File: config.mk
export PLATFORM = asap7
export DESIGN_NAME = sparkle_sequencer_flat
export DESIGN_NICKNAME = d
export VERILOG_FILES = /design/src/rtl/sparkle_sequencer_pkg.sv /design/src/rtl/sparkle_sequencer_if.sv /design/src/rtl/sparkle_sequencer_valid_pipe.sv /design/src/rtl/sparkle_sequencer.sv /design/src/flat_wrapper.sv
export SDC_FILE = /design/constraint.sdc
export NUM_CORES = 1
export LEC_CHECK = 0
export BUFFER_PORTS_ARGS = -buffer_cell BUFx2_ASAP7_75t_R
export CAP_MARGIN = 20
export CORE_UTILIZATION = 40
export CORNER = TC
export DETAILED_ROUTE_END_ITERATION = 10
export GPL_TIMING_DRIVEN = 0
export HOLD_SLACK_MARGIN = 6.0
export SLEW_MARGIN = 20
export SYNTH_ARGS = -nofsm -noshare
export SYNTH_HDL_FRONTEND = slang
export SYNTH_SLANG_ARGS = --single-unit
File: constraint.sdc
# times in ps, capacitances in fF
create_clock -name clk -period 420 [get_ports clk]
set_clock_uncertainty 5 [all_clocks]
set_input_delay 63 -clock clk [delete_from_list [all_inputs] [get_ports clk]]
set_output_delay 63 -clock clk [all_outputs]
set_load 1 [all_outputs]
File: src/rtl/sparkle_sequencer_pkg.sv
// Shared constants and state encoding for the sparkle sprite sequencer,
// also consumed by the ROM init tooling and the VGA sprite placement logic.
package sparkle_pkg;

  typedef enum logic [1:0] {
    IDLE  = 2'd0,
    PLAY  = 2'd1,
    PAUSE = 2'd2
  } state_t;

  localparam int SPARKLE_FRAME_PIXELS = 400;
  localparam int SPARKLE_NUM_FRAMES   = 4;

  // Width of a frame index; never zero so a single-frame build still elaborates.
  function automatic int frame_w(input int n);
    return (n > 1) ? $clog2(n) : 1;
  endfunction

endpackage

File: src/rtl/sparkle_sequencer_if.sv
// Pixel-pipeline / ROM side of the sparkle sequencer, plus the FSM state for observation.
interface sparkle_sequencer_if #(
  parameter int ADDR_W  = 12,
  parameter int FRAME_W = 2
) ();
  import sparkle_pkg::*;

  // Strobe protocol: there is no ready/backpressure. sparkle is meaningful only
  // in a cycle where sparkle_valid is high and must be consumed that cycle;
  // rom_q must carry the bit for rom_addr exactly ROM_LAT cycles later.
  logic              sparkle_here;
  logic [ADDR_W-1:0] sparkle_pixel;
  logic              trigger;
  logic              loop_mode;
  logic [ADDR_W-1:0] rom_addr;
  logic              rom_q;
  logic              sparkle;
  logic              sparkle_valid;
  logic [FRAME_W-1:0] frame_idx;
  logic              busy;
  logic              done;
  state_t            state;

  modport master (
    output sparkle_here, sparkle_pixel, trigger, loop_mode, rom_q,
    input  rom_addr, sparkle, sparkle_valid, frame_idx, busy, done, state
  );

  modport slave (
    input  sparkle_here, sparkle_pixel, trigger, loop_mode, rom_q,
    output rom_addr, sparkle, sparkle_valid, frame_idx, busy, done, state
  );

endinterface

File: src/rtl/sparkle_sequencer_valid_pipe.sv
// Delay line for the pixel-valid bit so it lines up with the ROM data return.
module sparkle_valid_pipe #(
  parameter int DEPTH = 2
) (
  input  logic clk,
  input  logic reset,
  input  logic d,
  output logic q
);

  if (DEPTH < 2) begin : g_bad_depth
    $error("sparkle_valid_pipe: DEPTH must be at least 2");
  end

  logic [DEPTH-1:0] sr;

  always_ff @(posedge clk) begin
    if (reset) begin
      sr <= '0;
    end else begin
      sr <= {sr[DEPTH-2:0], d};
    end
  end

  assign q = sr[DEPTH-1];

endmodule

File: src/rtl/sparkle_sequencer.sv
// Steps the sparkle animation through its frames on a tick period and forms
// sprite ROM addresses, returning the ROM bit with an aligned valid strobe.
module sparkle_sequencer
  import sparkle_pkg::*;
#(
  parameter int FRAME_PIXELS = SPARKLE_FRAME_PIXELS,
  parameter int NUM_FRAMES   = SPARKLE_NUM_FRAMES,
  parameter int FRAME_TICKS  = 50_000_000,
  parameter int ADDR_W       = 12,
  parameter int CNT_W        = 32,
  parameter int ROM_LAT      = 1
) (
  input  logic         clk,
  input  logic         reset,
  sparkle_sequencer_if.slave bus
);

  localparam int FRAME_W = frame_w(NUM_FRAMES);
  localparam logic [CNT_W-1:0]   TICK_LAST  = CNT_W'(FRAME_TICKS - 1);
  localparam logic [FRAME_W-1:0] FRAME_LAST = FRAME_W'(NUM_FRAMES - 1);
  localparam logic [ADDR_W-1:0]  PIX_STEP   = ADDR_W'(FRAME_PIXELS);
  localparam logic [ADDR_W:0]    PIX_LIMIT  = (ADDR_W+1)'(FRAME_PIXELS);

  if (FRAME_TICKS < 2) begin : g_bad_ticks
    $error("sparkle_sequencer: FRAME_TICKS must be >= 2");
  end
  if (64'(NUM_FRAMES) * 64'(FRAME_PIXELS) > (64'(1) << ADDR_W)) begin : g_bad_addr
    $error("sparkle_sequencer: sprite frames do not fit in ADDR_W");
  end
  if (ROM_LAT < 1 || ROM_LAT > 2) begin : g_bad_lat
    $error("sparkle_sequencer: ROM_LAT must be 1 or 2");
  end

  state_t             state_q, state_d;
  logic [CNT_W-1:0]   tick_q, tick_d;
  logic [FRAME_W-1:0] frame_q, frame_d;
  logic               done_q, done_d;
  logic [ADDR_W-1:0]  addr_q;
  logic [ADDR_W-1:0]  base;
  logic               busy;
  logic               v0;
  logic               valid;

  always_ff @(posedge clk) begin
    if (reset) begin
      state_q <= IDLE;
      tick_q  <= '0;
      frame_q <= '0;
      done_q  <= 1'b0;
    end else begin
      state_q <= state_d;
      tick_q  <= tick_d;
      frame_q <= frame_d;
      done_q  <= done_d;
    end
  end

  // A trigger always wins: it restarts at frame 0 even on a frame-step cycle
  // and suppresses the done pulse that step would otherwise produce.
  always_comb begin
    state_d = state_q;
    tick_d  = tick_q;
    frame_d = frame_q;
    done_d  = 1'b0;
    case (state_q)
      IDLE: begin
        if (bus.trigger || (bus.loop_mode && bus.sparkle_here)) begin
          state_d = PLAY;
          tick_d  = '0;
          frame_d = '0;
        end
      end
      PLAY: begin
        if (bus.trigger) begin
          tick_d  = '0;
          frame_d = '0;
        end else if (!bus.sparkle_here) begin
          state_d = PAUSE;
        end else if (tick_q == TICK_LAST) begin
          tick_d = '0;
          if (frame_q == FRAME_LAST) begin
            frame_d = '0;
            if (!bus.loop_mode) begin
              state_d = IDLE;
              done_d  = 1'b1;
            end
          end else begin
            frame_d = frame_q + 1'b1;
          end
        end else begin
          tick_d = tick_q + 1'b1;
        end
      end
      PAUSE: begin
        if (bus.trigger) begin
          state_d = PLAY;
          tick_d  = '0;
          frame_d = '0;
        end else if (bus.sparkle_here) begin
          state_d = PLAY;
        end
      end
      default: begin
        state_d = IDLE;
        tick_d  = '0;
        frame_d = '0;
      end
    endcase
  end

  assign busy = (state_q != IDLE);
  assign base = ADDR_W'(frame_q) * PIX_STEP;

  always_ff @(posedge clk) begin
    if (reset) begin
      addr_q <= '0;
    end else begin
      addr_q <= base + bus.sparkle_pixel;
    end
  end

  assign v0 = bus.sparkle_here & busy & ({1'b0, bus.sparkle_pixel} < PIX_LIMIT);

  sparkle_valid_pipe #(
    .DEPTH(ROM_LAT + 1)
  ) u_valid_pipe (
    .clk  (clk),
    .reset(reset),
    .d    (v0),
    .q    (valid)
  );

  assign bus.rom_addr      = addr_q;
  assign bus.sparkle_valid = valid;
  assign bus.sparkle       = bus.rom_q & valid;
  assign bus.frame_idx     = frame_q;
  assign bus.busy          = busy;
  assign bus.done          = done_q;
  assign bus.state         = state_q;

endmodule
File: src/flat_wrapper.sv
// flat-port wrapper written by rule: the top's interface ports become plain ports
module sparkle_sequencer_flat import sparkle_pkg::*;
#(
  parameter int FRAME_PIXELS = SPARKLE_FRAME_PIXELS,
  parameter int NUM_FRAMES   = SPARKLE_NUM_FRAMES,
  parameter int FRAME_TICKS  = 50_000_000,
  parameter int ADDR_W       = 12,
  parameter int CNT_W        = 32,
  parameter int ROM_LAT      = 1
)
  (clk, reset, bus_sparkle_here, bus_sparkle_pixel, bus_trigger, bus_loop_mode, bus_rom_q, bus_rom_addr, bus_sparkle, bus_sparkle_valid, bus_frame_idx, bus_busy, bus_done, bus_state);
  sparkle_sequencer_if #(.ADDR_W(ADDR_W)) bus_i ();
  input  logic clk;
  input  logic reset;
  input wire logic [$bits(bus_i.sparkle_here)-1:0] bus_sparkle_here;
  input wire logic [$bits(bus_i.sparkle_pixel)-1:0] bus_sparkle_pixel;
  input wire logic [$bits(bus_i.trigger)-1:0] bus_trigger;
  input wire logic [$bits(bus_i.loop_mode)-1:0] bus_loop_mode;
  input wire logic [$bits(bus_i.rom_q)-1:0] bus_rom_q;
  output wire logic [$bits(bus_i.rom_addr)-1:0] bus_rom_addr;
  output wire logic [$bits(bus_i.sparkle)-1:0] bus_sparkle;
  output wire logic [$bits(bus_i.sparkle_valid)-1:0] bus_sparkle_valid;
  output wire logic [$bits(bus_i.frame_idx)-1:0] bus_frame_idx;
  output wire logic [$bits(bus_i.busy)-1:0] bus_busy;
  output wire logic [$bits(bus_i.done)-1:0] bus_done;
  output wire logic [$bits(bus_i.state)-1:0] bus_state;
  assign bus_i.sparkle_here = bus_sparkle_here;
  assign bus_i.sparkle_pixel = bus_sparkle_pixel;
  assign bus_i.trigger = bus_trigger;
  assign bus_i.loop_mode = bus_loop_mode;
  assign bus_i.rom_q = bus_rom_q;
  assign bus_rom_addr = bus_i.rom_addr;
  assign bus_sparkle = bus_i.sparkle;
  assign bus_sparkle_valid = bus_i.sparkle_valid;
  assign bus_frame_idx = bus_i.frame_idx;
  assign bus_busy = bus_i.busy;
  assign bus_done = bus_i.done;
  assign bus_state = bus_i.state;
  sparkle_sequencer #(.FRAME_PIXELS(FRAME_PIXELS), .NUM_FRAMES(NUM_FRAMES), .FRAME_TICKS(FRAME_TICKS), .ADDR_W(ADDR_W), .CNT_W(CNT_W), .ROM_LAT(ROM_LAT)) u_core (.clk(clk), .reset(reset), .bus(bus_i));
endmodule
==> flow_metrics.tcl, run 1 <==
set metrics [dict create \
    tightest_slew_ps 78.84 \
    nNetsFinal 362 \
    area_delta_synth_final_pct 16.01 \
    wl_um 656 \
    wl_m2_um 289 \
    htree_levels 2 \
    route.vias.total 2603 \
    pwr-share-comb_pct 13.7 \
    track_usage_pct 6.107 \
    crit_path_end_kind "flop" \
    fillers 477 \
    path_class "reg2reg" \
    synth_cell_types 33 \
    final_max_slew_viol_count 0 \
    grt_pass1_vias 2533 \
    synth_warnings 1 \
    initial_core_util_pct 40.71 \
    synth.most_common_cell "DFFHQNx1" \
    ys_ff_latch 51 \
    synth.top_cells.by_count "DFFHQNx1 (51), INVx1 (34), AND3x1 (23)" \
    finalCoreUtilization_pct 47.22 \
    clockBufferDepth 2 \
    synth_top_area_cell "DFFHQNx1" \
    finalCritPeriodShare_pct 94.35 \
    synth_area_sq_um 38.89 \
    die_width_um 11.86 \
    fmax_mhz 2524 \
    vias_per_cell 6.272 \
    power.density_mw_per_mm2 6212 \
    ir_drop_uv 2218 \
    wl_m3_um 300 \
    crit_buf_inv 4 \
    synth.avg_cell_area_sq_um 0.1323 \
    p_clk_share_pct 33.7 \
    io_pins 38 \
    route.detailed.drc 0 \
    max_stage_delay_ps 63 \
    min_period_ps 396.3 \
    cp_common_cell "AND2x2" \
    ctsRootBufferMaster "BUFx2" \
    antenna_cells 0 \
    hold_viol 0 \
    coreArea_sq_um 95.53 \
    hold_class "in2reg" \
    synth_area_leaders "DFFHQNx1 (38%), AND3x1 (5.2%), OR3x1 (4.9%), XNOR2x2 (4.1%), AND2x2 (4.0%)" \
    numCtsBuffers 5 \
    pwr-share-seq_pct 52.6 \
    drv_cap 0 \
    first_pass_iters 2 \
    pre_cts_ws_ps -16.60 \
    synth_ff_type "DFFHQNx1" \
    fin_tns_setup_ps 0 \
    cp_data_arrival_time_ps 444 \
    dieArea_sq_um 140.6 \
    critPathLaunchType "flop" \
    post_route_cells_drive_above_1_share_pct 38.78 \
    intPower_uw 213.1 \
    worstPathCellList "BUFx3 > INVx2 > AND2x2 > FAx1 > INVx1 > AND2x2 > FAx1 > BUFx3 > AND3x1 > OR3x1 > AO22x1 > XNOR2x2 > AND2x2" \
    slew_headroom_pct 75.36 \
    synth_cells 294 \
    synth_fp_nets 314 \
    dp_hpwl_um 490.1 \
    worst_ep_required_time_ps 468 \
    wl_m4_um 44 \
    path_clk_slew_ps 47 \
    portBuffers 36 \
    crit_family "simple AND/OR/NAND/NOR gates" \
    grt_setup_unrepaired "no" \
    cts_tree "done" \
    grt_pass1_wl_um 1103 \
    cts_sinks 51 \
    async_flop_share_pct 0 \
    grt-ovfl-total 0 \
    cp_slowest_cell "DFFHQNx1" \
    p_sw_uw 67.10 \
    final_antenna_net_count 0 \
    whs_ps 11.16 \
    clock_latency_ps 59 \
    power.leakage_uw 0.04040 \
    post-route-worst-setup-slack_ps 23.73 \
    p_sw_share_pct 23.95 \
    drt_iter0_drc 33 \
    ys_seq_area_share_pct 38.25 \
    place_congestion 0.5322 \
    rows 36 \
    status "completed" \
    critPathMaxFanout 10 \
    wl_per_cell_um 1.581 \
    setup_violations 0 \
    synth_top_cell_area_share_pct 38.25 \
    total_power_uw 280.2 \
    grt_max_degree 16 \
    fp.dieH_um 11.86 \
]
## cells by family (layout without fill, tap and decap cells)
group / after synthesis / after routing / share of synthesized area, %
AOI/OAI and AO/OA: 53 / 53 / 15.97
xor gates and xnor gates: 17 / 17 / 7.012
adders and majority gates: 3 / 3 / 1.387
buffers and inverters: 44 / 93 / 6.337
DFF: 51 / 51 / 38.25
and+or+nand+nor: 126 / 126 / 31.05
## power by group through the flow
| stage | Clock [uW] | Sequential, uW | Combinational [uW] |
|---|---|---|---|
| final | 94.4 | 147 | 38.4 |
| after global routing | 99.9 | 148 | 40.7 |
| after CTS | 95.9 | 147 | 38.2 |
| after detailed placement | 0 | 154 | 37.2 |
| after global placement | 0 | 154 | 37.0 |
| after floorplan | 0 | 154 | 26.1 |
## flip-flops by register name, indices dropped and copies added (netlist names)
register                cells
u_core.bus.done             1
u_core.tick_q              32
u_core.bus.state            2
u_core.u_valid_pipe.sr      2
u_core.bus.frame_idx        2
u_core.bus.rom_addr        12
## worst register-to-register path, stage delays in order (launching register included)
cell	delay (ps)
DFFHQNx1	63
BUFx3	32
INVx2	22
AND2x2	28
FAx1	28
INVx1	25
AND2x2	30
FAx1	22
BUFx3	28
AND3x1	26
OR3x1	16
AO22x1	23
XNOR2x2	24
AND2x2	19
## per-stage QoR
stage                     instance area [sq um]  cells
after CTS                                 44.88    412
final                                     45.11    415
after floorplan                           38.88    294
after global placement                    43.61    402
after global routing                      45.11    415
after detailed placement                  43.61    402
## worst paths after layout
path	start	slack [ps]	end	depth (start not counted)
worst max register to register	u_core.bus.frame_idx[0]	24	u_core.bus.rom_addr[10]	13
worst min-delay path	bus_sparkle_pixel[1]	11	u_core.bus.rom_addr[1]	2
worst max-delay path	u_core.bus.frame_idx[0]	24	u_core.bus.rom_addr[10]	13
worst min register to register	u_core.u_valid_pipe.sr[0]	44	u_core.u_valid_pipe.sr[1]	1
## layout make-up
cell class | count | area [sq um] | area share [%]
plain buffers | 9 | 0.9331 | 2.069
clock buffers | 8 | 1.079 | 2.392
inverters | 35 | 1.560 | 3.458
multi-input cells | 199 | 21.55 | 47.77
flip-flops and latches | 51 | 14.87 | 32.97
well taps | 72 | 2.100 | 4.654
repair buffers | 41 | 3.018 | 6.690
## placed cells by master (no fill, tap or decap), types with 8 or more instances in the layout
cell / count
OR4x1: 8
INVx1: 33
OA211x2: 9
AO21x1: 11
AND2x4: 9
AOI21x1: 8
DFFHQNx1: 51
XNOR2x2: 10
AND2x2: 18
NAND2x1: 17
AND3x1: 23
OAI21x1: 12
BUFx2: 51
NOR2x1: 10
OR5x1: 8
OR3x1: 22
## metal layers
metal	global-route usage, %	share of wire (%)	up-vias
M1	-	-	1088
M3	11.52	46	90
M7	0	0	-
M6	0	0	0
M2	14.30	44	1402
M4	1.977	6.7	23
M5	2.199	3.4	0
## what timing repair did
item | in CTS | in global routing
setup buffers | 2 | 0
gates resized for setup | 1 | 1
hold buffers | 0 | 3
pin swaps | 1 | 0
endpoints found under the setup margin | 1 | 1
endpoints found under the hold margin | 0 | 3
No activity file was read; power rests on OpenSTA's default activity.
==> run 2: changes to the inputs <==
--- a/config.mk
+++ b/config.mk
@@ -5,6 +5,7 @@
 export SDC_FILE = /design/constraint.sdc
 export NUM_CORES = 1
 export LEC_CHECK = 0
+export ABC_AREA = 1
 export BUFFER_PORTS_ARGS = -buffer_cell BUFx2_ASAP7_75t_R
 export CAP_MARGIN = 20
 export CORE_UTILIZATION = 40
==> run 2 against run 1 <==
Net effect: final area is 25% higher; worst hold slack better by 1.8 ps; via count is 17% higher; routed wire length up 25%; clock power is 12% higher.
==> flow_metrics.tcl, run 2 <==
set metrics [dict create \
    drv_cap 0 \
    grt-ovfl-total 0 \
    largest_reg_flops 32 \
    first_pass_iters 2 \
    fp.dieH_um 13.17 \
    htree_levels 2 \
    post_route_cells_drive_above_1_share_pct 25.98 \
    pwr-share-comb_pct 16.6 \
    wl_m4_um 32 \
    worstPathCellList "INVx1 > AND2x2 > FAx1 > NOR2x1 > FAx1 > INVx1 > AOI21x1 > OR3x1 > AOI21x1" \
    final_max_slew_viol_count 0 \
    async_flop_share_pct 0 \
    ir_drop_uv 3322 \
    route.detailed.drc 0 \
    power.leakage_uw 0.04570 \
    wl_m2_um 396 \
    cp_slowest_cell "DFFHQNx1" \
    rows 41 \
    ctsRootBufferMaster "BUFx4" \
    status "completed" \
    clockBufferDepth 2 \
    p_sw_share_pct 26.49 \
    r2r_cells 9 \
    synth.avg_cell_area_sq_um 0.1207 \
    whs_path_depth 2 \
    place_congestion 0.5217 \
    cp.depth 9 \
    hold_viol 0 \
    track_usage_pct 6.187 \
    synth_warnings 1 \
    crit_path_end_kind "flop" \
    ys_seq_area_share_pct 29.82 \
    critPathLaunchType "flop" \
    portBuffers 37 \
    final_antenna_net_count 0 \
    initial_core_util_pct 40.49 \
    area_delta_synth_final_pct 12.66 \
    path_class "reg2reg" \
    cts_hold_buffers 0 \
    power.density_mw_per_mm2 5462 \
    topRoutingLayerUsed "M5" \
    synth_cell_types 30 \
    slew_headroom_pct 69.31 \
    post-route-worst-setup-slack_ps 74.91 \
    grt_max_degree 16 \
    p_clk_share_pct 34.6 \
    final_common_cell "NOR2x1" \
    synth.top_cells.by_count "NOR2x1 (78), INVx1 (69), NAND2x1 (53)" \
    drt_iter0_drc 37 \
    synth_top_cell_area_share_pct 29.82 \
    wl_um 822 \
    fillers 636 \
    synth_area_sq_um 49.86 \
    io_pins 38 \
    regMostFlops "u_core.tick_q" \
    route.vias.total 3050 \
    die_width_um 13.17 \
    dieArea_sq_um 173.3 \
    critPathMaxFanout 8 \
    min_period_ps 345.1 \
    pre_cts_ws_ps 72.27 \
    clock_latency_ps 61 \
    antenna_cells 0 \
    nNetsFinal 477 \
    synth_top_area_cell "DFFHQNx1" \
    synth_area_leaders "DFFHQNx1 (30%), NOR2x1 (14%), NAND2x1 (9.3%), INVx1 (6.1%), AOI21x1 (4.9%)" \
    numCtsBuffers 5 \
    p_sw_uw 81.28 \
    dp_hpwl_um 660.5 \
    finalCritPeriodShare_pct 82.16 \
    hold_class "in2reg" \
    synth.most_common_cell "NOR2x1" \
    grt_setup_unrepaired "no" \
    intPower_uw 225.5 \
    synth_fp_nets 433 \
    grt_pass1_wl_um 1391 \
    cp_data_arrival_time_ps 390 \
    crit_buf_inv 2 \
    path_clk_slew_ps 30 \
    coreArea_sq_um 123.1 \
    postCtsSetupBuffers 0 \
    most-common-layout-cells "NOR2x1 (78), INVx1 (69), NAND2x1 (53)" \
    tightest_slew_ps 98.21 \
    wl_per_cell_um 1.522 \
    max_stage_delay_ps 73 \
    wl_m3_um 373 \
    synth_cells 413 \
    ys_ff_latch 51 \
    fin_tns_setup_ps 0 \
    pwr-share-seq_pct 48.8 \
    cts_sinks 51 \
    crit_family "simple AND/OR/NAND/NOR gates" \
    vias_per_cell 5.648 \
    setup_violations 0 \
    cts_resized 0 \
    worst_ep_required_time_ps 465 \
    cts_tree "done" \
    grt_pass1_vias 2974 \
    synth_ff_type "DFFHQNx1" \
    fmax_mhz 2898 \
    finalCoreUtilization_pct 45.62 \
]
## run 2: cell types whose count changed after synthesis, sizes merged, moves of 6 or more
cell	change
AND3	-13
AOI21	+13
INV	+36
NAND2	+38
NAND3	+10
NOR2	+74
NOR3	+14
OA211	-8
OR2	-6
OR3	-15
OR4	-9
OR5	-8
XNOR2	-7
XOR2	+6
## run 2: worst reg2reg max path, stage by stage (launching register included)
cell	delay [ps]
DFFHQNx1	73
INVx1	50
AND2x2	40
FAx1	26
NOR2x1	30
FAx1	23
INVx1	25
AOI21x1	19
OR3x1	31
AOI21x1	12
## run 2: kinds of logic after synthesis
family          after synthesis  share of synthesized area (%)
flops                        51                          29.82
xor+xnor                     16                          5.146
simple gates                210                          43.63
fa+ha+maj                     3                          1.082
buf+inv                      79                          8.567
compound gates               54                          11.75
## run 2: per-stage QoR
stage | power (uW) | cell area (sq um) | instances | hold slack (ps)
6_report | 306.8 | 56.18 | 540 | 12.97
5_1_grt | 316.2 | 56.18 | 540 | 8.359
4_1_cts | 310.1 | 56.18 | 540 | 11.48
3_5_place_dp | 207.5 | 54.95 | 532 | 44.67
3_3_place_gp | 207.4 | 54.95 | 532 | 44.27
2_1_floorplan | 194.8 | 49.86 | 413 | 43.86
## run 2: routing by layer
metal / vias up / GRT usage (%)
M6: 0 / 0
M7: - / 0
M1: 1349 / -
M3: 76 / 11.54
M4: 18 / 1.567
M5: 0 / 2.002
M2: 1607 / 15.21
## run 2: area by class of cell
class	instances	area [sq um]	share of cell area, %
Sequential cell	51	14.87	26.47
Inverter	71	3.164	5.632
Tap cell	82	2.391	4.256
Buffer	8	1.108	1.972
Clock buffer	8	1.225	2.180
Multi-Input combinational cell	283	30.72	54.68
Timing Repair Buffer	37	2.697	4.801
## run 2: worst paths after layout
kind                                                 from                         to  slack [ps]
worst max-delay path              u_core.bus.frame_idx[0]    u_core.bus.rom_addr[10]          75
worst min-delay path                 bus_sparkle_pixel[0]     u_core.bus.rom_addr[0]          13
worst max register to register    u_core.bus.frame_idx[0]    u_core.bus.rom_addr[10]          75
worst min register to register  u_core.u_valid_pipe.sr[0]  u_core.u_valid_pipe.sr[1]          44
## run 2: power groups by stage
stage	logic, uW	clock network, uW	registers (uW)
after global routing	54.0	112	150
after floorplan	39.0	0	156
after CTS	51.6	109	150
final	50.9	106	150
after detailed placement	51.5	0	156
after global placement	51.4	0	156
